$ cat config.mk
export PLATFORM = ihp-sg13g2
export DESIGN_NAME = pc_gen_unit
export DESIGN_NICKNAME = d
export VERILOG_FILES = /design/src/rtl/pc_gen_unit.sv
export SDC_FILE = /design/constraint.sdc
export NUM_CORES = 1
export LEC_CHECK = 0
export ABC_AREA = 1
export BUFFER_PORTS_ARGS = -buffer_cell sg13g2_buf_4
export CAP_MARGIN = 20
export CORE_MARGIN = 17
export CORE_UTILIZATION = 50
export CTS_BUF_LIST = sg13g2_buf_4 sg13g2_buf_8 sg13g2_buf_16
export CTS_CLUSTER_SIZE = 8
export DETAILED_ROUTE_END_ITERATION = 6
export GPL_TIMING_DRIVEN = 0
export PLACE_DENSITY_LB_ADDON = 0.25
export SKIP_LAST_GASP = 1
export SYNTH_ARGS = -nofsm -noshare
export SYNTH_HDL_FRONTEND = slang
export SYNTH_SLANG_ARGS = --single-unit
$ cat constraint.sdc
create_clock -name clk -period 3.7 [get_ports clk]
set_input_delay 0.185 -clock clk [delete_from_list [all_inputs] [get_ports clk]]
set_output_delay 0.185 -clock clk [all_outputs]
set_load 0.01 [all_outputs]
$ cat src/rtl/pc_gen_unit.sv
// ============================================================================
// pc_gen_unit : fetch-stage PC generator with valid/ready issue, EX redirects
//               and an optional direct-mapped BTB (enable with PC_BTB_EN).
// Revision    : 1.0 - initial release
// ============================================================================
`default_nettype none

module pc_gen_unit #(
    parameter int               XLEN         = 32,
    parameter logic [XLEN-1:0]  RESET_VECTOR = '0,
    parameter int               BTB_ENTRIES  = 16,
    parameter int               BTB_TAG_W    = 8
) (
    input  logic            clk,
    input  logic            reset,
    input  logic            stall,
    input  logic            fetch_ready,
    output logic            fetch_valid,
    output logic [XLEN-1:0] pc,
    output logic            pred_taken,
    input  logic            redir_valid,
    input  logic [1:0]      redir_kind,
    input  logic            redir_taken,
    input  logic [XLEN-1:0] redir_src_pc,
    input  logic [XLEN-1:0] redir_imm,
    input  logic [XLEN-1:0] redir_rs1,
    output logic            misalign_err
);

    typedef enum logic [1:0] {
        BOOT  = 2'd0,
        RUN   = 2'd1,
        STALL = 2'd2,
        ERR   = 2'd3
    } state_t;

    localparam logic [1:0] KIND_BRANCH = 2'b00;
    localparam logic [1:0] KIND_JAL    = 2'b01;
    localparam logic [1:0] KIND_JALR   = 2'b10;

    state_t          state;
    state_t          state_next;
    logic [XLEN-1:0] pc_next;
    logic            pred_next;
    logic [XLEN-1:0] pc_plus4;
    logic [XLEN-1:0] next_seq;
    logic            btb_hit;
    logic            redir_fire;
    logic [XLEN-1:0] redir_target;
    logic [XLEN-1:0] jalr_sum;
    logic            target_misaligned;

    // Illegal configurations elaborate a marker block so they are easy to spot.
    generate
        if (BTB_ENTRIES < 2 || (BTB_ENTRIES & (BTB_ENTRIES - 1)) != 0 ||
            BTB_TAG_W < 1 || RESET_VECTOR[1:0] != 2'b00) begin : g_bad_config
        end
    endgenerate

    assign pc_plus4   = pc + XLEN'(4);
    assign redir_fire = redir_valid && (redir_kind != 2'b11);
    assign jalr_sum   = redir_rs1 + redir_imm;

    always_comb begin
        redir_target = redir_src_pc + XLEN'(4);
        case (redir_kind)
            KIND_BRANCH: redir_target = redir_taken ? (redir_src_pc + redir_imm)
                                                    : (redir_src_pc + XLEN'(4));
            KIND_JAL:    redir_target = redir_src_pc + redir_imm;
            KIND_JALR:   redir_target = jalr_sum & ~XLEN'(1);
            default:     redir_target = redir_src_pc + XLEN'(4);
        endcase
    end

    assign target_misaligned = redir_target[1];

`ifdef PC_BTB_EN
    localparam int IDX_W  = $clog2(BTB_ENTRIES);
    localparam int TAG_LO = IDX_W + 2;

    logic [BTB_ENTRIES-1:0] btb_valid;
    logic [BTB_TAG_W-1:0]   btb_tag    [BTB_ENTRIES];
    logic [XLEN-1:0]        btb_target [BTB_ENTRIES];

    logic [IDX_W-1:0]       pc_idx;
    logic [BTB_TAG_W-1:0]   pc_tag;
    logic [IDX_W-1:0]       src_idx;
    logic [BTB_TAG_W-1:0]   src_tag;
    logic                   src_hit;
    logic                   btb_install;
    logic                   btb_invalidate;

    assign pc_idx  = pc[IDX_W+1:2];
    assign pc_tag  = pc[TAG_LO +: BTB_TAG_W];
    assign src_idx = redir_src_pc[IDX_W+1:2];
    assign src_tag = redir_src_pc[TAG_LO +: BTB_TAG_W];

    assign btb_hit  = btb_valid[pc_idx] && (btb_tag[pc_idx] == pc_tag);
    assign src_hit  = btb_valid[src_idx] && (btb_tag[src_idx] == src_tag);
    assign next_seq = btb_hit ? btb_target[pc_idx] : pc_plus4;

    // Misaligned targets never touch the BTB; JALR targets are data dependent.
    assign btb_install    = redir_fire && !target_misaligned &&
                            ((redir_kind == KIND_BRANCH && redir_taken) ||
                             (redir_kind == KIND_JAL));
    assign btb_invalidate = redir_fire && !target_misaligned &&
                            (redir_kind == KIND_BRANCH) && !redir_taken && src_hit;

    always_ff @(posedge clk or negedge reset) begin
        if (!reset) begin
            btb_valid <= '0;
        end else if (btb_install) begin
            btb_valid[src_idx] <= 1'b1;
        end else if (btb_invalidate) begin
            btb_valid[src_idx] <= 1'b0;
        end
    end

    always_ff @(posedge clk) begin
        if (btb_install) begin
            btb_tag[src_idx]    <= src_tag;
            btb_target[src_idx] <= redir_target;
        end
    end
`else
    assign btb_hit  = 1'b0;
    assign next_seq = pc_plus4;
`endif

    always_ff @(posedge clk or negedge reset) begin
        if (!reset) begin
            state      <= BOOT;
            pc         <= RESET_VECTOR;
            pred_taken <= 1'b0;
        end else begin
            state      <= state_next;
            pc         <= pc_next;
            pred_taken <= pred_next;
        end
    end

    always_comb begin
        state_next = state;
        pc_next    = pc;
        pred_next  = pred_taken;
        if (redir_fire) begin
            pc_next    = redir_target;
            pred_next  = 1'b0;
            state_next = target_misaligned ? ERR : RUN;
        end else begin
            case (state)
                BOOT:  state_next = RUN;
                RUN: begin
                    if (stall) begin
                        state_next = STALL;
                    end else if (fetch_ready) begin
                        pc_next   = next_seq;
                        pred_next = btb_hit;
                    end
                end
                STALL: if (!stall) state_next = RUN;
                ERR:   state_next = ERR;
                default: state_next = BOOT;
            endcase
        end
    end

    assign fetch_valid  = (state == RUN);
    assign misalign_err = (state == ERR);

endmodule

`default_nettype wire

==> impl_metrics.json, run 1 <==
{
  "peakVddDrop_mv": 5.88,
  "die_x_um": 178,
  "num_rows": 37,
  "syn_nets": 1198,
  "yosysWarnings": 1,
  "leakage_nw": 490,
  "setup_violations": 0,
  "timing.hold.ws_ps": 177,
  "critPathKind": "input port to flip-flop",
  "p_total_mw": 1.62,
  "io-pin-count": 139,
  "ys_seq_area_frac": 0.162,
  "grt_max_degree": 9,
  "fillers": 1191,
  "final_util": 0.657,
  "nets": 1426,
  "place.gp.congestion": 0.496,
  "start_util": 0.516,
  "slew_violations": 0,
  "grt_pass1_wl_um": 40500,
  "synth.avg_cell_area_sq_um": 9.43,
  "cts.path.max_buffers": 2,
  "crit_arrival_ps": 3580,
  "regArea_sq_mm": 0.00167,
  "synthCells": 1094,
  "clk_pin_slew_ps": 30,
  "rsz0062_at_grt": "yes",
  "cts_sinks": 34,
  "antenna_found_initial": 0,
  "dpl-instance-area_sq_mm": 0.0125,
  "grt_pass1_vias": 6736,
  "cts.htree.levels": 3,
  "die_h_um": 178,
  "wl_um": 26600,
  "final_common_cell": "nand2_1",
  "antenna_left": 0,
  "syn2layout_area_growth_pct": 27.5,
  "finalSetupTns_ps": 0,
  "outcome": "finished, final reports clean",
  "diodes": 0,
  "drtIter0Drc": 369,
  "power_density_mw_per_mm2": 123,
  "max_stage_delay_ps": 160,
  "required_ps": 3750,
  "cts_root_buf": "buf_8",
  "max_freq_mhz": 283,
  "crit_top_cell": "buf_1",
  "crit_fanout": 3,
  "clk_latency_ps": 170,
  "cpMaxStageDelayCell": "nand3_1",
  "synth-seq-cells": 34,
  "gr-total-overflow": 0,
  "max-cap-violations": 0,
  "wl_per_cell_um": 20.0,
  "drv_fanout": 0,
  "worst_pin_slew_ps": 329,
  "drt-pass1-iter-count": 5,
  "finalCritPeriodShare": 0.954,
  "nWellTaps": 0,
  "mostFrequentLayoutCells": "nand2_1 (289), inv_1 (223), buf_4 (137), nand3_1 (113), buf_1 (99)",
  "cp-start-kind": "input port",
  "cts_tree": "built",
  "hold_class": "input port to flip-flop",
  "final_hold_viol_count": 0,
  "end_kind": "flip-flop",
  "min_period_ps": 3530,
  "core_area_sq_mm": 0.0200,
  "grt_usage": 0.110,
  "layout-drive-gt1-share": 0.182,
  "num_vias": 7195,
  "cts_buffers": 9,
  "clock_skew_ps": 2.47,
  "port_buffers": 137,
  "drc": 0,
  "syn_area_sq_mm": 0.0103,
  "slew_headroom": 0.869,
  "finalInstanceArea_sq_mm": 0.0132,
  "die_area_sq_mm": 0.0315,
  "multi_input_area_sq_mm": 0.00708,
  "via_per_inst": 5.43,
  "place_hpwl_um": 22200,
  "synth.distinct_cells": 28
}
==> per-stage QoR <==
| step | cells | setup WS (ps) |
|---|---|---|
| floorplan | 1094 | 711 |
| global placement | 1231 | 287 |
| detailed placement | 1258 | 194 |
| CTS | 1273 | 325 |
| global route | 1326 | -36.5 |
| finish | 1326 | 172 |
==> metal layers <==
metal | up-vias | global-route usage | wire length, um
Metal4 | 5 | 0.000716 | 1270
Metal1 | 3908 | - | -
Metal3 | 200 | 0.178 | 11500
Metal2 | 3082 | 0.270 | 13700
Metal5 | - | 0 | 39
==> final cells by class <==
| type | instances | area share |
|---|---|---|
| multi-input cells | 792 | 0.538 |
| tie cells | 1 | 0.000552 |
| flip-flops and latches | 34 | 0.127 |
| inverters | 244 | 0.105 |
| clock inverters | 6 | 0.00248 |
| clock buffers | 9 | 0.0161 |
| repair buffers | 217 | 0.195 |
| plain buffers | 23 | 0.0155 |
==> registers in the layout, summed over array words and instances, names as in the netlist <==
signal  count
pc         32
state       2
==> worst max-delay path, delay by kind of cell <==
kind / cells / cell delay [ps]
simple gates: 8 / 680
buf+inv: 38 / 2570
compound gates: 2 / 130
==> cells by family after synthesis <==
logic type,after synthesis,share of synthesized area
buffers and inverters,267,0.153
AO/OA/AOI/OAI,153,0.137
flip-flops,34,0.162
AND/OR/NAND/NOR,621,0.522
other,1,0.000704
XOR/XNOR,18,0.0253
==> worst paths after layout <==
path                                    from              endpoint  depth (start not counted)  slack [ps]
setup / recovery                redir_imm[0]     pc[5]$_DFFE_PN0P_                         48         170
hold / removal                         stall  state[0]$_DFFE_PN0P_                          2         180
setup reg to reg           pc[3]$_DFFE_PN0P_    pc[31]$_DFFE_PN0P_                         40         340
hold reg to reg            pc[1]$_DFFE_PN0P_     pc[1]$_DFFE_PN0P_                          2         310
max in group asynchronous              reset    pc[10]$_DFFE_PN0P_                          3        2980
min in group asynchronous              reset    pc[27]$_DFFE_PN0P_                          2         410
==> synthesized netlist by cell type <==
cell	count	share of area
nor3_2	6	0.0095
o21ai_1	69	0.061
nand4_1	17	0.018
xnor2_1	15	0.021
inv_2	27	0.019
inv_1	217	0.11
a22oi_1	1	0.0011
nand3_1	113	0.099
nor2_1	45	0.032
tielo	1	0.00070
buf_1	19	0.013
a21oi_2	1	0.0014
and2_1	2	0.0018
dfrbpq_1	34	0.16
a221oi_1	1	0.0014
buf_8	2	0.0046
xor2_1	3	0.0042
nand2b_1	32	0.028
a21oi_1	77	0.068
nand3b_1	52	0.064
a21o_1	4	0.0049
nand2_2	12	0.013
buf_2	2	0.0018
nor3_1	4	0.0035
nor2_2	35	0.037
nand2b_2	3	0.0042
nor2b_1	6	0.0053
nand2_1	294	0.21
==> where the power goes <==
part	switching (mW)	total [mW]	internal, mW
clock network	0.110	0.294	0.183
logic	0.355	0.671	0.317
registers	0.0503	0.653	0.603
==> timing repair <==
action,CTS,global route
setup buffers,0,53
hold buffers,0,0
gates resized for setup,0,7
endpoints found under the hold margin,0,0
setup endpoints to repair,0,2
No activity file was read; power rests on OpenSTA's default activity.
==> run 2: changes to the inputs <==
Settings changed: ABC_AREA 1 to unset.
==> run 2 against run 1 <==
  * Count of clock-buffer cells in the layout is the same
  * Area after synthesis is 20% higher
  * Non-clock buffer count down 10
==> impl_metrics.json, run 2 <==
{
  "worst_pin_slew_ps": 440,
  "drc": 0,
  "layout-drive-gt1-share": 0.107,
  "port_buffers": 66,
  "clock_skew_ps": 3.76,
  "required_ps": 3750,
  "yosysMostFrequentCell": "o21ai_1",
  "largest_registers": "pc: 32 flops, state: 2 flops",
  "postCtsSetupBuffers": 0,
  "drt-pass1-iter-count": 5,
  "die_x_um": 191,
  "via_per_inst": 6.39,
  "slew_violations": 0,
  "core_area_sq_mm": 0.0243,
  "start_util": 0.508,
  "cts.path.max_buffers": 2,
  "r2r-end": "pc[30]$_DFFE_PN0P_",
  "yosys-top-cells-count": "o21ai_1 (132), nor2_1 (101), nand2_1 (96), a21oi_1 (86), xnor2_1 (83)",
  "crit_arrival_ps": 2740,
  "final_common_cell": "o21ai_1",
  "reg2reg_slack_ps": 1160,
  "critPathLaunch": "redir_imm[18]",
  "grt_pass1_wl_um": 49900,
  "yosysWarnings": 1,
  "io-pin-count": 139,
  "synth.distinct_cells": 36,
  "num_vias": 7864,
  "gr-total-overflow": 0,
  "grt_usage": 0.117,
  "cp-start-kind": "input port",
  "diodes": 0,
  "critPathKind": "input port to flip-flop",
  "setup_violations": 0,
  "holdBufCountCts": 0,
  "peakVddDrop_mv": 1.70,
  "wl_um": 32700,
  "die_area_sq_mm": 0.0366,
  "end_kind": "flip-flop",
  "grt_pass1_vias": 7572,
  "grt_max_degree": 9,
  "leakage_nw": 705,
  "cts_root_buf": "buf_8",
  "multi_input_area_sq_mm": 0.00926,
  "clk_latency_ps": 170,
  "synth.top_cell.area_share": 0.135,
  "cts_sinks": 34,
  "top_register": "pc",
  "max-cap-violations": 0,
  "cts_resized": 0,
  "crit_fanout": 8,
  "wl_per_cell_um": 26.5,
  "finalSetupTns_ps": 0,
  "syn_nets": 1207,
  "antenna_found_initial": 0,
  "cts.htree.levels": 3,
  "ys_seq_area_frac": 0.135,
  "max_freq_mhz": 373,
  "cts_tree": "built",
  "clk_pin_slew_ps": 30,
  "synthFlopType": "dfrbpq_1",
  "yosysTopAreaCell": "dfrbpq_1",
  "r2r_cells": 16,
  "syn2layout_area_growth_pct": 12.4,
  "cts_buffers": 9,
  "mostFrequentLayoutCells": "o21ai_1 (132), buf_1 (117), nor2_1 (101), nand2_1 (96), a21oi_1 (86)",
  "nWellTaps": 0,
  "nets": 1330,
  "fillers": 1520,
  "timing.rr.start": "pc[2]$_DFFE_PN0P_",
  "synthCells": 1103,
  "drv_fanout": 0,
  "final_util": 0.572,
  "min_period_ps": 2680,
  "power_density_mw_per_mm2": 121,
  "regArea_sq_mm": 0.00167,
  "drtIter0Drc": 476,
  "hold_class": "input port to flip-flop",
  "place.gp.congestion": 0.518,
  "hp-start": "stall",
  "rsz0062_at_grt": "no",
  "syn_area_sq_mm": 0.0124,
  "final_hold_viol_count": 0,
  "slew_headroom": 0.824,
  "finalCritPeriodShare": 0.725,
  "synth.avg_cell_area_sq_um": 11.2,
  "die_h_um": 191,
  "antenna_left": 0,
  "num_rows": 41,
  "yosys-top-cells-area": "dfrbpq_1 (13%), xnor2_1 (9.7%), o21ai_1 (9.7%), a21oi_1 (6.3%), nor2_1 (5.9%)",
  "place_hpwl_um": 27700,
  "synth-seq-cells": 34,
  "largest_reg_flops": 32,
  "timing.hold.ws_ps": 167,
  "outcome": "finished, final reports clean",
  "crit_end": "pc[30]$_DFFE_PN0P_"
}
-- run 2: logic make-up (layout without fill, tap and decap cells) --
kind of cell / Yosys count / in the layout / share of synthesized area
muxes: 9 / 9 / 0.0132
buffers and inverters: 164 / 291 / 0.116
DFF: 34 / 34 / 0.135
xor gates and xnor gates: 133 / 133 / 0.156
other: 1 / 1 / 0.000587
and+or+nand+nor: 450 / 450 / 0.320
AOI/OAI and AO/OA: 312 / 312 / 0.259
-- run 2: layout make-up --
class,count,area share
Sequential cell,34,0.120
Tie cell,1,0.000522
Inverter,46,0.0180
Multi-Input combinational cell,904,0.666
Clock inverter,6,0.00235
Clock buffer,9,0.0153
Timing Repair Buffer,112,0.0929
Buffer,118,0.0851
-- run 2: critical path, cell delays in order --
cell	delay [ps]
buf_4	70
buf_1	180
xor2_1	200
nand3_1	130
buf_2	120
and3_1	80
a221oi_1	240
nand4_1	170
o21ai_1	300
a21oi_2	150
o21ai_1	220
o21ai_1	120
buf_2	120
a221oi_1	210
a22oi_1	120
a21o_1	120
-- run 2: worst min path at each step --
| stage | end | cells after the start | slack [ps] |
|---|---|---|---|
| after detailed placement | pc[0]$_DFFE_PN0P_ | 2 | 320 |
| after floorplan | state[0]$_DFFE_PN0P_ | 1 | 270 |
| after CTS | state[0]$_DFFE_PN0P_ | 2 | 160 |
| after global routing | state[0]$_DFFE_PN0P_ | 2 | 150 |
| after global placement | pc[1]$_DFFE_PN0P_ | 2 | 310 |
| final | state[0]$_DFFE_PN0P_ | 2 | 170 |
-- run 2: power breakdown --
part	switching (mW)	internal [mW]
registers	0.0546	0.573
clock network	0.106	0.183
logic	0.415	0.348
-- run 2: routing by layer --
layer   GRT usage  part of all wire  routed length [um]
Metal2      0.283              0.48               15700
Metal5          0            0.0027                  89
Metal4    0.00547             0.060                1960
Metal3      0.191              0.46               14900
-- run 2: per-stage QoR --
step	instances	setup slack, ps	power [mW]	area [sq um]
final	1230	1020	1.68	13900
after global placement	1169	972	1.36	13300
after global routing	1230	812	1.79	13900
after CTS	1230	1070	1.68	13900
after detailed placement	1215	886	1.38	13700
after floorplan	1103	1440	1.11	12400
==> run 3: changes to the inputs <==
Settings changed: ABC_AREA set to 1.
Clock period 3.7 ns to 2.6 ns, I/O delays scaled along.
==> run 3 against run 2 <==
  * The run now ends with setup timing unresolved
  * Highest routed layer unchanged
  * Wire length up 23%
  * Largest power group unchanged
  * Critical endpoint is now pc[13]$_DFFE_PN0P_
  * Clock power up 45%
  * Non-clock buffer count up 318
  * Final cell count up 33%
  * Register-to-register slack worse by 2100 ps
  * Sequential power up 50%
  * Largest cell class unchanged
  * Utilization up 20 points
  * Worst setup slack worse by 2300 ps
  * First-iteration DRC count up 84%
  * Combinational power up 64%
==> impl_metrics.json, run 3 (synthesized netlist as in run 1, its figures left out) <==
{
  "cts_buffers": 9,
  "grt_usage": 0.135,
  "cts.path.max_buffers": 2,
  "finalInstanceArea_sq_mm": 0.0155,
  "layout-drive-gt1-share": 0.163,
  "outcome": "finished, violations left",
  "holdBufCountCts": 0,
  "die_x_um": 178,
  "worst_pin_slew_ps": 335,
  "die_h_um": 178,
  "drtIter0Drc": 876,
  "die_area_sq_mm": 0.0315,
  "min_period_ps": 3870,
  "clk_latency_ps": 170,
  "largest_reg_flops": 32,
  "rsz0062_at_grt": "yes",
  "top_register": "pc",
  "wl_per_cell_um": 24.5,
  "hold_class": "input port to flip-flop",
  "cp-start-kind": "input port",
  "grt_max_degree": 9,
  "drv_fanout": 0,
  "final_common_cell": "buf_1",
  "max_freq_mhz": 258,
  "num_rows": 37,
  "crit_fanout": 3,
  "dpl-instance-area_sq_mm": 0.0125,
  "place.gp.congestion": 0.505,
  "clock_skew_ps": 7.00,
  "drc": 0,
  "slew_headroom": 0.866,
  "cts_root_buf": "buf_8",
  "nWellTaps": 0,
  "diodes": 0,
  "cts.htree.levels": 3,
  "violations": "setup timing",
  "nets": 1734,
  "antenna_left": 0,
  "grt_pass1_vias": 7848,
  "clk_pin_slew_ps": 30,
  "crit_arrival_ps": 3920,
  "via_per_inst": 5.83,
  "setup_ws_ps": -1270,
  "core_area_sq_mm": 0.0200,
  "wl_um": 40100,
  "mostFrequentLayoutCells": "buf_1 (406), nand2_1 (269), inv_1 (222), buf_4 (134), nand3_1 (113)",
  "syn2layout_area_growth_pct": 50.5,
  "cpMaxStageDelayCell": "nand4_1",
  "num_vias": 9530,
  "port_buffers": 137,
  "final_util": 0.776,
  "power_density_mw_per_mm2": 168,
  "finalNonFillerCells": 1634,
  "largest_registers": "pc: 32 flops, state: 2 flops",
  "place_hpwl_um": 22400,
  "cts_tree": "built",
  "end_kind": "flip-flop",
  "post-place-cells": 1258,
  "p_total_mw": 2.61,
  "slew_violations": 0,
  "place_ws_ps": -839,
  "start_util": 0.516,
  "leakage_nw": 390,
  "critPathKind": "input port to flip-flop",
  "drt-pass1-iter-count": 5,
  "crit_top_cell": "buf_1",
  "max_stage_delay_ps": 160,
  "max-cap-violations": 0,
  "finalCritPeriodShare": 1.49,
  "cts_sinks": 34,
  "grt_pass1_wl_um": 49100,
  "timing.hold.ws_ps": 125,
  "required_ps": 2640,
  "final_hold_viol_count": 0,
  "peakVddDrop_mv": 4.99,
  "io-pin-count": 139,
  "setup_violations": 21,
  "antenna_found_initial": 0,
  "finalSetupTns_ps": -15950,
  "gr-total-overflow": 0
}
==> run 3: changes by cell type in the layout (fill, tap and decap cells not counted), sizes merged, moves of 49 or more <==
cell | before | now
inv | 52 | 250
nand3b | 3 | 52
nand2 | 96 | 306
xnor2 | 83 | 15
buf | 239 | 557
o21ai | 132 | 69
nand3 | 44 | 113
==> run 3: per-layer routing <==
metal | track usage | wire length (um) | part of all wire | vias up
Metal5 | 0 | 45 | 0.0011 | -
Metal4 | 0.0378 | 8110 | 0.20 | 19
Metal3 | 0.190 | 14100 | 0.35 | 891
Metal2 | 0.332 | 17800 | 0.44 | 4093
Metal1 | - | - | - | 4527
==> run 3: repair_timing <==
| item | 4_1_cts | 5_1_grt |
|---|---|---|
| pin swaps | 9 | 40 |
| setup buffers | 162 | 250 |
| resized for setup | 3 | 32 |
| endpoints found under the setup margin | 10 | 17 |
| hold endpoints to repair | 0 | 0 |
==> run 3: worst max-delay path: cells and delay by family <==
| family | cells | cell delay, ps |
|---|---|---|
| and+or+nand+nor | 16 | 1520 |
| buffers and inverters | 28 | 2110 |
| AOI/OAI and AO/OA | 2 | 130 |
==> run 3: final cells by class <==
class / instances / area (sq um)
clock inverter: 6 / 32.7
clock buffer: 9 / 212
multi-input combinational: 792 / 7170
tie: 1 / 7.26
inverter: 244 / 1380
timing repair buffer: 525 / 4860
sequential: 34 / 1670
fill: 935 / 4480
buffer: 23 / 203
==> run 3: path summary, 6_finish.rpt <==
kind	slack (ps)	startpoint	endpoint	depth (start not counted)
max	-1270	redir_imm[0]	pc[13]$_DFFE_PN0P_	46
min	120	stall	state[0]$_DFFE_PN0P_	2
max reg2reg	-890	pc[2]$_DFFE_PN0P_	pc[31]$_DFFE_PN0P_	40
min reg2reg	330	pc[1]$_DFFE_PN0P_	pc[1]$_DFFE_PN0P_	2
max in group asynchronous	1820	reset	pc[19]$_DFFE_PN0P_	3
min in group asynchronous	320	reset	pc[24]$_DFFE_PN0P_	2
==> run 3: power breakdown <==
group          switching (mW)  total, mW  internal [mW]
registers              0.0814      0.940          0.858
logic                   0.673       1.25          0.581
clock network           0.159      0.420          0.261
